File: src/rtl/sram_bus_arbiter.sv
// Two-master arbiter sharing one SRAM-like port between instruction fetch and load/store.
// Responses return in order and are steered back to their issuer through a 1-bit owner FIFO.
module sram_bus_arbiter #(
  parameter int MAX_OUT    = 4,
  parameter int STARVE_MAX = 8
) (
  input  logic        i_clk,
  input  logic        i_rst,
  input  logic        i_inst_req,
  input  logic        i_inst_wr,
  input  logic [1:0]  i_inst_size,
  input  logic [31:0] i_inst_addr,
  input  logic [31:0] i_inst_wdata,
  output logic        o_inst_addr_ok,
  output logic        o_inst_data_ok,
  output logic [31:0] o_inst_rdata,
  input  logic        i_data_req,
  input  logic        i_data_wr,
  input  logic [1:0]  i_data_size,
  input  logic [31:0] i_data_addr,
  input  logic [31:0] i_data_wdata,
  output logic        o_data_addr_ok,
  output logic        o_data_data_ok,
  output logic [31:0] o_data_rdata,
  output logic        o_mem_req,
  output logic        o_mem_wr,
  output logic [1:0]  o_mem_size,
  output logic [31:0] o_mem_addr,
  output logic [31:0] o_mem_wdata,
  input  logic        i_mem_addr_ok,
  input  logic        i_mem_data_ok,
  input  logic [31:0] i_mem_rdata,
  output logic        o_err
);

  localparam int PW = $clog2(MAX_OUT);
  localparam int CW = PW + 1;

  logic [MAX_OUT-1:0] r_owner;
  logic [PW-1:0]      r_wptr;
  logic [PW-1:0]      r_rptr;
  logic [CW-1:0]      r_count;
  logic [7:0]         r_starve;
  logic               r_err;

  logic        w_can_issue;
  logic        w_grant_inst;
  logic        w_grant_data;
  logic        w_mem_req;
  logic        w_accept;
  logic        w_pop;
  logic        w_head;
  logic        w_inst_aok;
  logic        w_spurious;

  assign w_can_issue = (r_count < CW'(MAX_OUT));

  always_comb begin
    w_grant_inst = 1'b0;
    w_grant_data = 1'b0;
    if (w_can_issue) begin
      if ((r_starve == 8'(STARVE_MAX)) && i_inst_req) begin
        w_grant_inst = 1'b1;
      end else if (i_data_req) begin
        w_grant_data = 1'b1;
      end else if (i_inst_req) begin
        w_grant_inst = 1'b1;
      end
    end
  end

  // Every combinational output is forced low while reset is held.
  assign w_mem_req  = ~i_rst & (w_grant_inst | w_grant_data);
  assign w_accept   = w_mem_req & i_mem_addr_ok;
  assign w_pop      = ~i_rst & i_mem_data_ok & (r_count != '0);
  assign w_spurious = i_mem_data_ok & (r_count == '0);
  assign w_head     = r_owner[r_rptr];
  assign w_inst_aok = w_accept & w_grant_inst;

  always_comb begin
    o_mem_wr    = 1'b0;
    o_mem_size  = 2'b00;
    o_mem_addr  = 32'h0;
    o_mem_wdata = 32'h0;
    if (!i_rst && w_grant_data) begin
      o_mem_wr    = i_data_wr;
      o_mem_size  = i_data_size;
      o_mem_addr  = i_data_addr;
      o_mem_wdata = i_data_wdata;
    end else if (!i_rst && w_grant_inst) begin
      o_mem_wr    = i_inst_wr;
      o_mem_size  = i_inst_size;
      o_mem_addr  = i_inst_addr;
      o_mem_wdata = i_inst_wdata;
    end
  end

  assign o_mem_req      = w_mem_req;
  assign o_inst_addr_ok = w_inst_aok;
  assign o_data_addr_ok = w_accept & w_grant_data;
  assign o_inst_data_ok = w_pop & ~w_head;
  assign o_data_data_ok = w_pop & w_head;
  assign o_inst_rdata   = (w_pop && !w_head) ? i_mem_rdata : 32'h0;
  assign o_data_rdata   = (w_pop && w_head) ? i_mem_rdata : 32'h0;
  assign o_err          = r_err;

  always_ff @(posedge i_clk or posedge i_rst) begin
    if (i_rst) begin
      r_owner  <= '0;
      r_wptr   <= '0;
      r_rptr   <= '0;
      r_count  <= '0;
      r_starve <= 8'd0;
      r_err    <= 1'b0;
    end else begin
      if (w_accept) begin
        r_owner[r_wptr] <= w_grant_data;
        r_wptr          <= r_wptr + PW'(1);
      end
      if (w_pop) begin
        r_rptr <= r_rptr + PW'(1);
      end
      case ({w_accept, w_pop})
        2'b10:   r_count <= r_count + CW'(1);
        2'b01:   r_count <= r_count - CW'(1);
        default: r_count <= r_count;
      endcase
      if (!i_inst_req || w_inst_aok) begin
        r_starve <= 8'd0;
      end else if (r_starve != 8'(STARVE_MAX)) begin
        r_starve <= r_starve + 8'd1;
      end
      if (w_spurious) begin
        r_err <= 1'b1;
      end
    end
  end

endmodule

File: config.mk
export PLATFORM = ihp-sg13g2
export DESIGN_NAME = sram_bus_arbiter
export DESIGN_NICKNAME = d
export VERILOG_FILES = /design/src/rtl/sram_bus_arbiter.sv
export SDC_FILE = /design/constraint.sdc
export NUM_CORES = 1
export LEC_CHECK = 0
export BUFFER_PORTS_ARGS = -buffer_cell sg13g2_buf_2
export CAP_MARGIN = 15
export CORE_MARGIN = 20
export CORE_UTILIZATION = 36
export CTS_CLUSTER_SIZE = 7
export DETAILED_ROUTE_END_ITERATION = 12
export PLACE_DENSITY = 0.75
export SLEW_MARGIN = 30
export SYNTH_ARGS = -nofsm -noshare
export SYNTH_HDL_FRONTEND = slang
export SYNTH_SLANG_ARGS = --single-unit
File: constraint.sdc
create_clock -name i_clk -period 2.27 [get_ports i_clk]
set_clock_uncertainty 0.1 [all_clocks]
set_input_delay 0.3405 -clock i_clk [delete_from_list [all_inputs] [get_ports i_clk]]
set_output_delay 0.3405 -clock i_clk [all_outputs]
set_load 0.01 [all_outputs]
; ---- After elaboration in Yosys (flattened, before gate mapping)
; Index checks and enable logic that the tools add are counted.
[word_totals]
regBits = 20
inputBits = 172
output_inout_bits = 137
[classes]
n_addsub = 5
n_lt_le_gt_ge = 4
eq_ne = 4
mux = 25
bitwise = 12
n_reduce_logical = 14
[ops]
columns = op, n
row1 = $mux W32, 6
row2 = $mux W8, 2
row3 = $mux W1, 11
row4 = $and A1 B1 Y1, 9
row5 = $add A8 B1 Y8 const B, 1
row6 = $eq A8 B4 Y1 const B, 1
row7 = $ne A8 B4 Y1 const B, 1
row8 = $logic_and A1 B1 Y1, 6
row9 = $lt A2 B3 Y1 const B, 2
row10 = $pmux W3 S2, 1
row11 = $add A2 B1 Y2 const B, 2
row12 = $bwmux W4, 1
row13 = $mux W2, 2
row14 = $reduce_bool A2 Y1, 2
row15 = $add A3 B1 Y3 const B, 1
row16 = $logic_not A1 Y1, 3
row17 = $logic_not A3 Y1, 1
row18 = $lt A3 B3 Y1 const B, 1
row19 = $reduce_bool A3 Y1, 1
row20 = $sub A3 B1 Y3 const B, 1
row21 = $bmux W1 S2, 1
row22 = $demux W1 S2, 1
row23 = $eq A2 B1 Y1 const B, 1
row24 = $eq A2 B2 Y1 const B, 1
row25 = other kinds (4), 5

; ---- Depth between registers and ports, before layout
; Gate-level depths: netlist of run 1.
[logic_depth]
word_depth = 10
depth_mapped = 8
depth_no_buf = 4

; ---- Least setup slack after synthesis of run 1
; No wires, ideal clock.
[synth_path]
kind = input to output
start = input i_inst_req
end = output o_mem_addr[24]
arrival_time_ns = 1.059
required_ns = 1.830
path_slack_ns = 0.770
stages = 8
cell_sequence = buf_2 > inv_1 > nor4_2 > nor3_1 > buf_4 > buf_16 > buf_16 > a21o_1
[synth_via]
elab_chain_cells = 7
word_cells_on_any_way = 11
classes_between = mux (8) / reduce/logical (3)
[synth_rtl]
columns = item, line
row1 = start: declaration, 9  ; input logic i_inst_req,
row2 = $mux W1, 66  ; end else if (i_inst_req) begin
row3 = $mux W1, 64  ; end else if (i_data_req) begin
row4 = $mux W1, 62  ; if ((r_starve == 8'(STARVE_MAX)) && i_inst_req) begin
row5 = $mux W1, 61  ; if (w_can_issue) begin
row6 = $logic_and A1 B1 Y1, 90  ; end else if (!i_rst && w_grant_inst) begin
row7 = $mux W32, 90
row8 = $mux W32 (*), 85  ; if (!i_rst && w_grant_data) begin
row9 = end: declaration, 28  ; output logic [31:0] o_mem_addr,
; Every way passes the cells marked *; elsewhere a longest branch is shown, timed or not.

; ---- Final worst setup path of run 1
[layout_path]
start = register r_starve[5]
end = output o_mem_addr[27]
[layout_via]
elab_chain_cells = 7
word_cells_on_any_way = 10
classes_between = eq/ne (1) / mux (6) / reduce/logical (3)
[layout_rtl]
columns = item, line
row1 = start: declaration, 43  ; logic [7:0] r_starve;
row2 = start signal: assignment, 131  ; r_starve <= r_starve + 8'd1;
row3 = $eq A8 B4 Y1 (*), 62
row4 = $logic_and A1 B1 Y1 (*), 62
row5 = $mux W1, 62
row6 = $mux W1, 61
row7 = $logic_and A1 B1 Y1, 90
row8 = $mux W32, 90
row9 = $mux W32 (*), 85
; Marked as above.

==> flow_summary.yaml, run 1 <==
layout:
  multi_input_area_um2: 3510
  seqCellArea_um2: 980
  nNetsFinal: 924
  fillers: 773
  diodes: 0
  drive_gt1_share_pct: 43.5
  area_growth_pct: 55.5
die:
  nWellTaps: 0
  core_um2: 13400
  dieArea_um2: 25300
  ios: 309
  die_h_um: 159
  initial_utilization_pct: 38.0
  die_x_um: 159
  row_count: 30
hold_path:
  hp-start: "o_err"
  hold_class: "flop to flop"
synthesis:
  syn-num-nets: 591
  synth_comb_area_leader: "simple AND/OR/NAND/NOR gates"
  synth_compound_area_share_pct: 30.2
  synth_warnings: 1
  post_synth_num_cell_types: 32
  syn_avg_cell_area_um2: 12.2
  synth-xor-area-share_pct: 3.41
  synth_top_area_cell: "dfrbpq_1"
  netlist.area_leader.share_pct: 19.2
  syn_inst: 419
  ys_seq_area_share_pct: 19.2
  synth_area_leaders: "dfrbpq_1 19%, a21o_1 17%, a21oi_1 13%"
  muxShareOfSynthArea_pct: 2.16
  synth-seq-cells: 20
  synthSimpleGateAreaFrac_pct: 32.9
  synthesis.area_um2: 5110
worst_setup_path:
  crit_required_ns: 1.83
  r2r-start: "r_count[2]"
  path_class: "flop to output port"
  crit_start: "r_starve[5]"
  critPathLaunchType: "flop"
  reg2reg_slack_ns: 0.86
  worstPathArrival_ns: 1.56
  crit_path_max_fanout: 8
  end_kind: "output port"
cts:
  cts_buffer_depth: 2
  insertion_delay_ns: 0.19
  htree_num_levels: 2
  cts_tree: "done"
  cts_hold_buf: 0
  cts.clk_slew.worst_paths_ns: 0.04
  cts_setup_buffers: 0
  cts_sinks: 20
  clockRootBuffer: "buf_4"
  cts_buffers: 5
  cts_resized: 0
sta:
  finalSetupTns_ns: 0
  max-slew-margin-rel_pct: 88.3
  finalSetupViolations: 0
  min_period_ns: 2.00
  post-route-worst-setup-slack_ns: 0.269
  finalHoldViolations: 0
  rsz0062_at_grt: "no"
  report.final.slew_viol_count: 0
  worst_pin_slew_ns: 0.294
  period_share_pct: 88.2
  drv_fanout: 0
  fmax_mhz: 500
run:
  drv_cap: 0
route:
  ant_nets: 0
  vias_per_cell: 5.33
  wl_metal3_mm: 10.6
  wl_mm: 20.6
  num_vias: 3996
  routedWlPerCell_um: 27.5
  drt-metal2-wl_mm: 9.56
  dr_wl_metal4_um: 448
  firstDrtPassIters: 4
  drt-initial-drc-count: 222
  drc: 0
placement:
  place_ws_ns: 0.360
  numPortBuffers: 308
  gp_congestion: 0.686
  hpwl_mm: 18.6
pwr:
  p_leak_uw: 0.396
  ir_worst_vdd_mv: 9.34
  power_density_nw_per_um2: 241
global_routing:
  antenna_found_initial: 0
  grt_max_degree: 9
  grt_pass1_vias: 3939
  grt.total_usage_pct: 10.3
  grt_first_pass_wirelength_mm: 29.3
  grt_overflow: 0
run_status:
  status: "finished clean"
-- synth_stat cells --
library cell,number
and4_1,1
nor2_1,14
xor2_1,7
xnor2_1,5
o21ai_1,1
buf_16,3
mux4_1,1
buf_8,1
nand2b_1,3
or3_1,1
buf_2,12
nand4_1,1
nor3_1,10
a21o_1,69
a21oi_1,71
nor2b_1,1
nor4_2,1
nor3_2,1
dfrbpq_1,20
nand2b_2,1
or2_1,2
and2_1,67
a21oi_2,1
nand3b_1,1
nand3_1,70
buf_1,23
nor4_1,1
inv_1,5
or4_1,1
buf_4,11
nand2_1,9
mux2_1,4
-- worst paths after layout --
check,endpoint,depth (start not counted)
min reg2reg,o_err,1
max in group asynchronous,r_rptr[0],3
min,o_err,1
max reg2reg,r_owner[2],4
max,o_mem_addr[27],8
min in group asynchronous,r_starve[4],2
-- sequential cells by signal, summed over array words and instances, names as in the netlist --
register,flops
r_starve,8
r_count,3
r_wptr,2
r_owner,4
o_err,1
r_rptr,2
-- layout by cell type (no fill, tap or decap), types with 2 or more instances in the layout --
master	netlist	final
buf_1	23	59
nor3_1	10	10
nand2b_1	3	3
nor2_1	14	14
nand3_1	70	70
nand2_1	9	9
xor2_1	7	7
inv_1	5	5
buf_2	12	313
buf_8	1	4
a21o_1	69	69
mux2_1	4	4
dfrbpq_1	20	20
and2_1	67	67
or2_1	2	2
buf_4	11	5
xnor2_1	5	5
a21oi_1	71	71
-- power by group --
part / switching [uW] / internal (uW)
clock network: 74.8 / 80.8
logic: 524 / 546
registers: 67.8 / 623
total: 667 / 1250
-- metal layers --
metal	GRT usage, %	share of wire [%]	vias up
Metal5	0	0.16	-
Metal4	0.0534	2.2	2
Metal3	18.3	51	83
Metal2	23.4	46	1772
Metal1	-	-	2139
-- critical path, stage by stage, from the launching register on --
cell and delay (ns):
dfrbpq_1 0.21, or4_1 0.26, or3_1 0.17, buf_1 0.13, buf_1 0.15, buf_1 0.16, a21oi_1 0.11, a21o_1 0.09
buf_2 0.09
-- metrics by stage --
step / hold slack [ns] / area (um^2) / total power (uW) / utilization, % / instances
global route: 0.200 / 7950 / 2030 / 59.2 / 750
CTS: 0.190 / 7950 / 1920 / 59.2 / 750
detailed placement: 0.176 / 7880 / 1760 / 58.6 / 745
floorplan: 0.173 / 5110 / 1310 / - / 419
global placement: 0.172 / 7880 / 1730 / 58.6 / 745
finish: 0.188 / 7950 / 1920 / 59.2 / 750
-- cell type report --
cell class                 instances  area share, %
multi-input combinational        344           44.2
inverter                           5          0.342
timing repair buffer             376           42.3
clock buffer                       5          0.912
sequential                        20           12.3
-- kinds of logic after synthesis --
group	count (synthesis)
xor+xnor	12
simple gates	185
flops	20
compound gates	142
mux	5
buf+inv	55
Power figures use the tool's default switching activity.
==> run 2: changes to the inputs <==
Settings changed: CORE_UTILIZATION 36 to 40, PLACE_DENSITY 0.75 to 0.82.
==> run 2 against run 1 <==
Clock power about the same. Via count increased by 2.5%. Worst setup slack got worse by 0.070 ns. Combinational power about the same. Sequential power increased by 0.6%. Largest power group unchanged. Largest cell class unchanged. Sequential share of layout area increased by 0.096 points.
==> flow_summary.yaml, run 2 (synthesis results as in run 1) <==
worst_setup_path:
  worstPathArrival_ns: 1.63
  end_kind: "output port"
  reg2reg_slack_ns: 0.79
  crit_start: "r_starve[5]"
  path_class: "flop to output port"
  critical-path-max-stage-delay_ns: 0.25
  r2r_end: "r_owner[2]"
  r2r-start: "r_count[2]"
  critPathLaunchType: "flop"
  cpLargestDelayFamily: "buffers and inverters"
  crit_end: "o_mem_addr[26]"
  cp_num_cells: 8
  crit_path_max_fanout: 8
  crit_path_top_delay_cell: "or4_1"
  crit_buf_inv: 4
  crit_path_cell_trace: "or4_1 > or3_1 > buf_1 > buf_2 > buf_1 > a21oi_1 > a21o_1 > buf_2"
  reg2reg_depth: 6
  crit_required_ns: 1.83
layout:
  regMostFlops: "r_starve"
  final_common_cell: "buf_2"
  final_cell_mix: "315 x buf_2, 71 x a21oi_1, 70 x nand3_1"
  reg_top3: "r_starve (8), r_owner (4), r_count (3)"
  diodes: 0
  nNetsFinal: 924
  area_growth_pct: 54.3
  largest_reg_flops: 8
  drive_gt1_share_pct: 43.2
cts:
  cts_sinks: 20
  cts_tree: "done"
  cts_buffer_depth: 2
  insertion_delay_ns: 0.19
  cts_buffers: 5
  cts_hold_buf: 0
  cts.clk_slew.worst_paths_ns: 0.04
  clockRootBuffer: "buf_4"
  htree_num_levels: 2
  cts_resized: 0
  cts_setup_buffers: 0
sta:
  finalSetupViolations: 0
  finalHoldViolations: 0
  report.final.slew_viol_count: 0
  finalSetupTns_ns: 0
  fmax_mhz: 483
  drv_fanout: 0
  rsz0062_at_grt: "no"
  max-slew-margin-rel_pct: 88.3
  fin_hold_ws_ns: 0.184
  period_share_pct: 91.3
  min_period_ns: 2.07
  worst_pin_slew_ns: 0.293
global_routing:
  grt_max_degree: 9
  antenna_found_initial: 0
  grt.total_usage_pct: 11.3
  grt_pass1_vias: 3994
  grt_overflow: 0
  grt_first_pass_wirelength_mm: 29.9
hold_path:
  whs_path_depth: 1
  hold_class: "flop to flop"
die:
  row_count: 29
  die_x_um: 153
  nWellTaps: 0
  core_um2: 12400
  ios: 309
  die_h_um: 153
  dieArea_um2: 23400
  initial_utilization_pct: 41.4
pwr:
  p_leak_uw: 0.326
  ir_worst_vdd_mv: 3.47
  power_density_nw_per_um2: 240
route:
  num_vias: 4096
  dr_wl_metal4_um: 563
  drt-initial-drc-count: 206
  wl_mm: 20.8
  ant_nets: 0
  firstDrtPassIters: 4
  drt-metal2-wl_mm: 9.58
  wl_metal3_mm: 10.6
  routedWlPerCell_um: 27.7
  drc: 0
  vias_per_cell: 5.46
placement:
  hpwl_mm: 18.6
  numPortBuffers: 308
  gp_congestion: 0.661
run_status:
  status: "finished clean"
run:
  drv_cap: 0
-- run 2: worst min-delay path by stage --
stage / start / to / slack (ns)
floorplan: r_rptr[0] / r_rptr[0] / 0.17
global placement: o_err / o_err / 0.17
detailed placement: o_err / o_err / 0.18
CTS: o_err / o_err / 0.19
global route: o_err / o_err / 0.20
finish: o_err / o_err / 0.18
-- run 2: routing by layer --
layer   share of wire (%)  track usage, %
Metal4                2.7          0.0780
Metal3                 51            19.7
Metal5                  0               0
Metal2                 46            26.2
-- run 2: cell type report --
| class | instances | area [um^2] |
|---|---|---|
| timing repair buffer | 376 | 3300 |
| fill | 719 | 4470 |
| clock buffer | 5 | 72.6 |
| inverter | 5 | 27.2 |
| multi-input combinational | 344 | 3510 |
| sequential | 20 | 980 |
-- run 2: through the flow --
stage | worst slack (ns) | total power, uW | util [%] | cells | instance area [um^2]
floorplan | 0.770 | 1310 | - | 419 | 5110
global placement | 0.428 | 1700 | 63.2 | 744 | 7810
detailed placement | 0.361 | 1740 | 63.2 | 745 | 7820
CTS | 0.195 | 1890 | 63.8 | 750 | 7890
global route | 0.107 | 2000 | 63.8 | 750 | 7890
finish | 0.199 | 1890 | 63.8 | 750 | 7890
-- run 2: worst reg2reg max path: cells and delay by family, from the launching register on --
family / cells / stage delay [ns]
DFF: 1 / 0.22
muxes: 1 / 0.19
and+or+nand+nor: 3 / 0.64
buffers and inverters: 2 / 0.21
-- run 2: where the power goes --
| group | internal [uW] | switching, uW | total (uW) |
|---|---|---|---|
| logic | 516 | 528 | 1040 |
| clock network | 80.8 | 72.7 | 154 |
| registers | 624 | 71.7 | 695 |
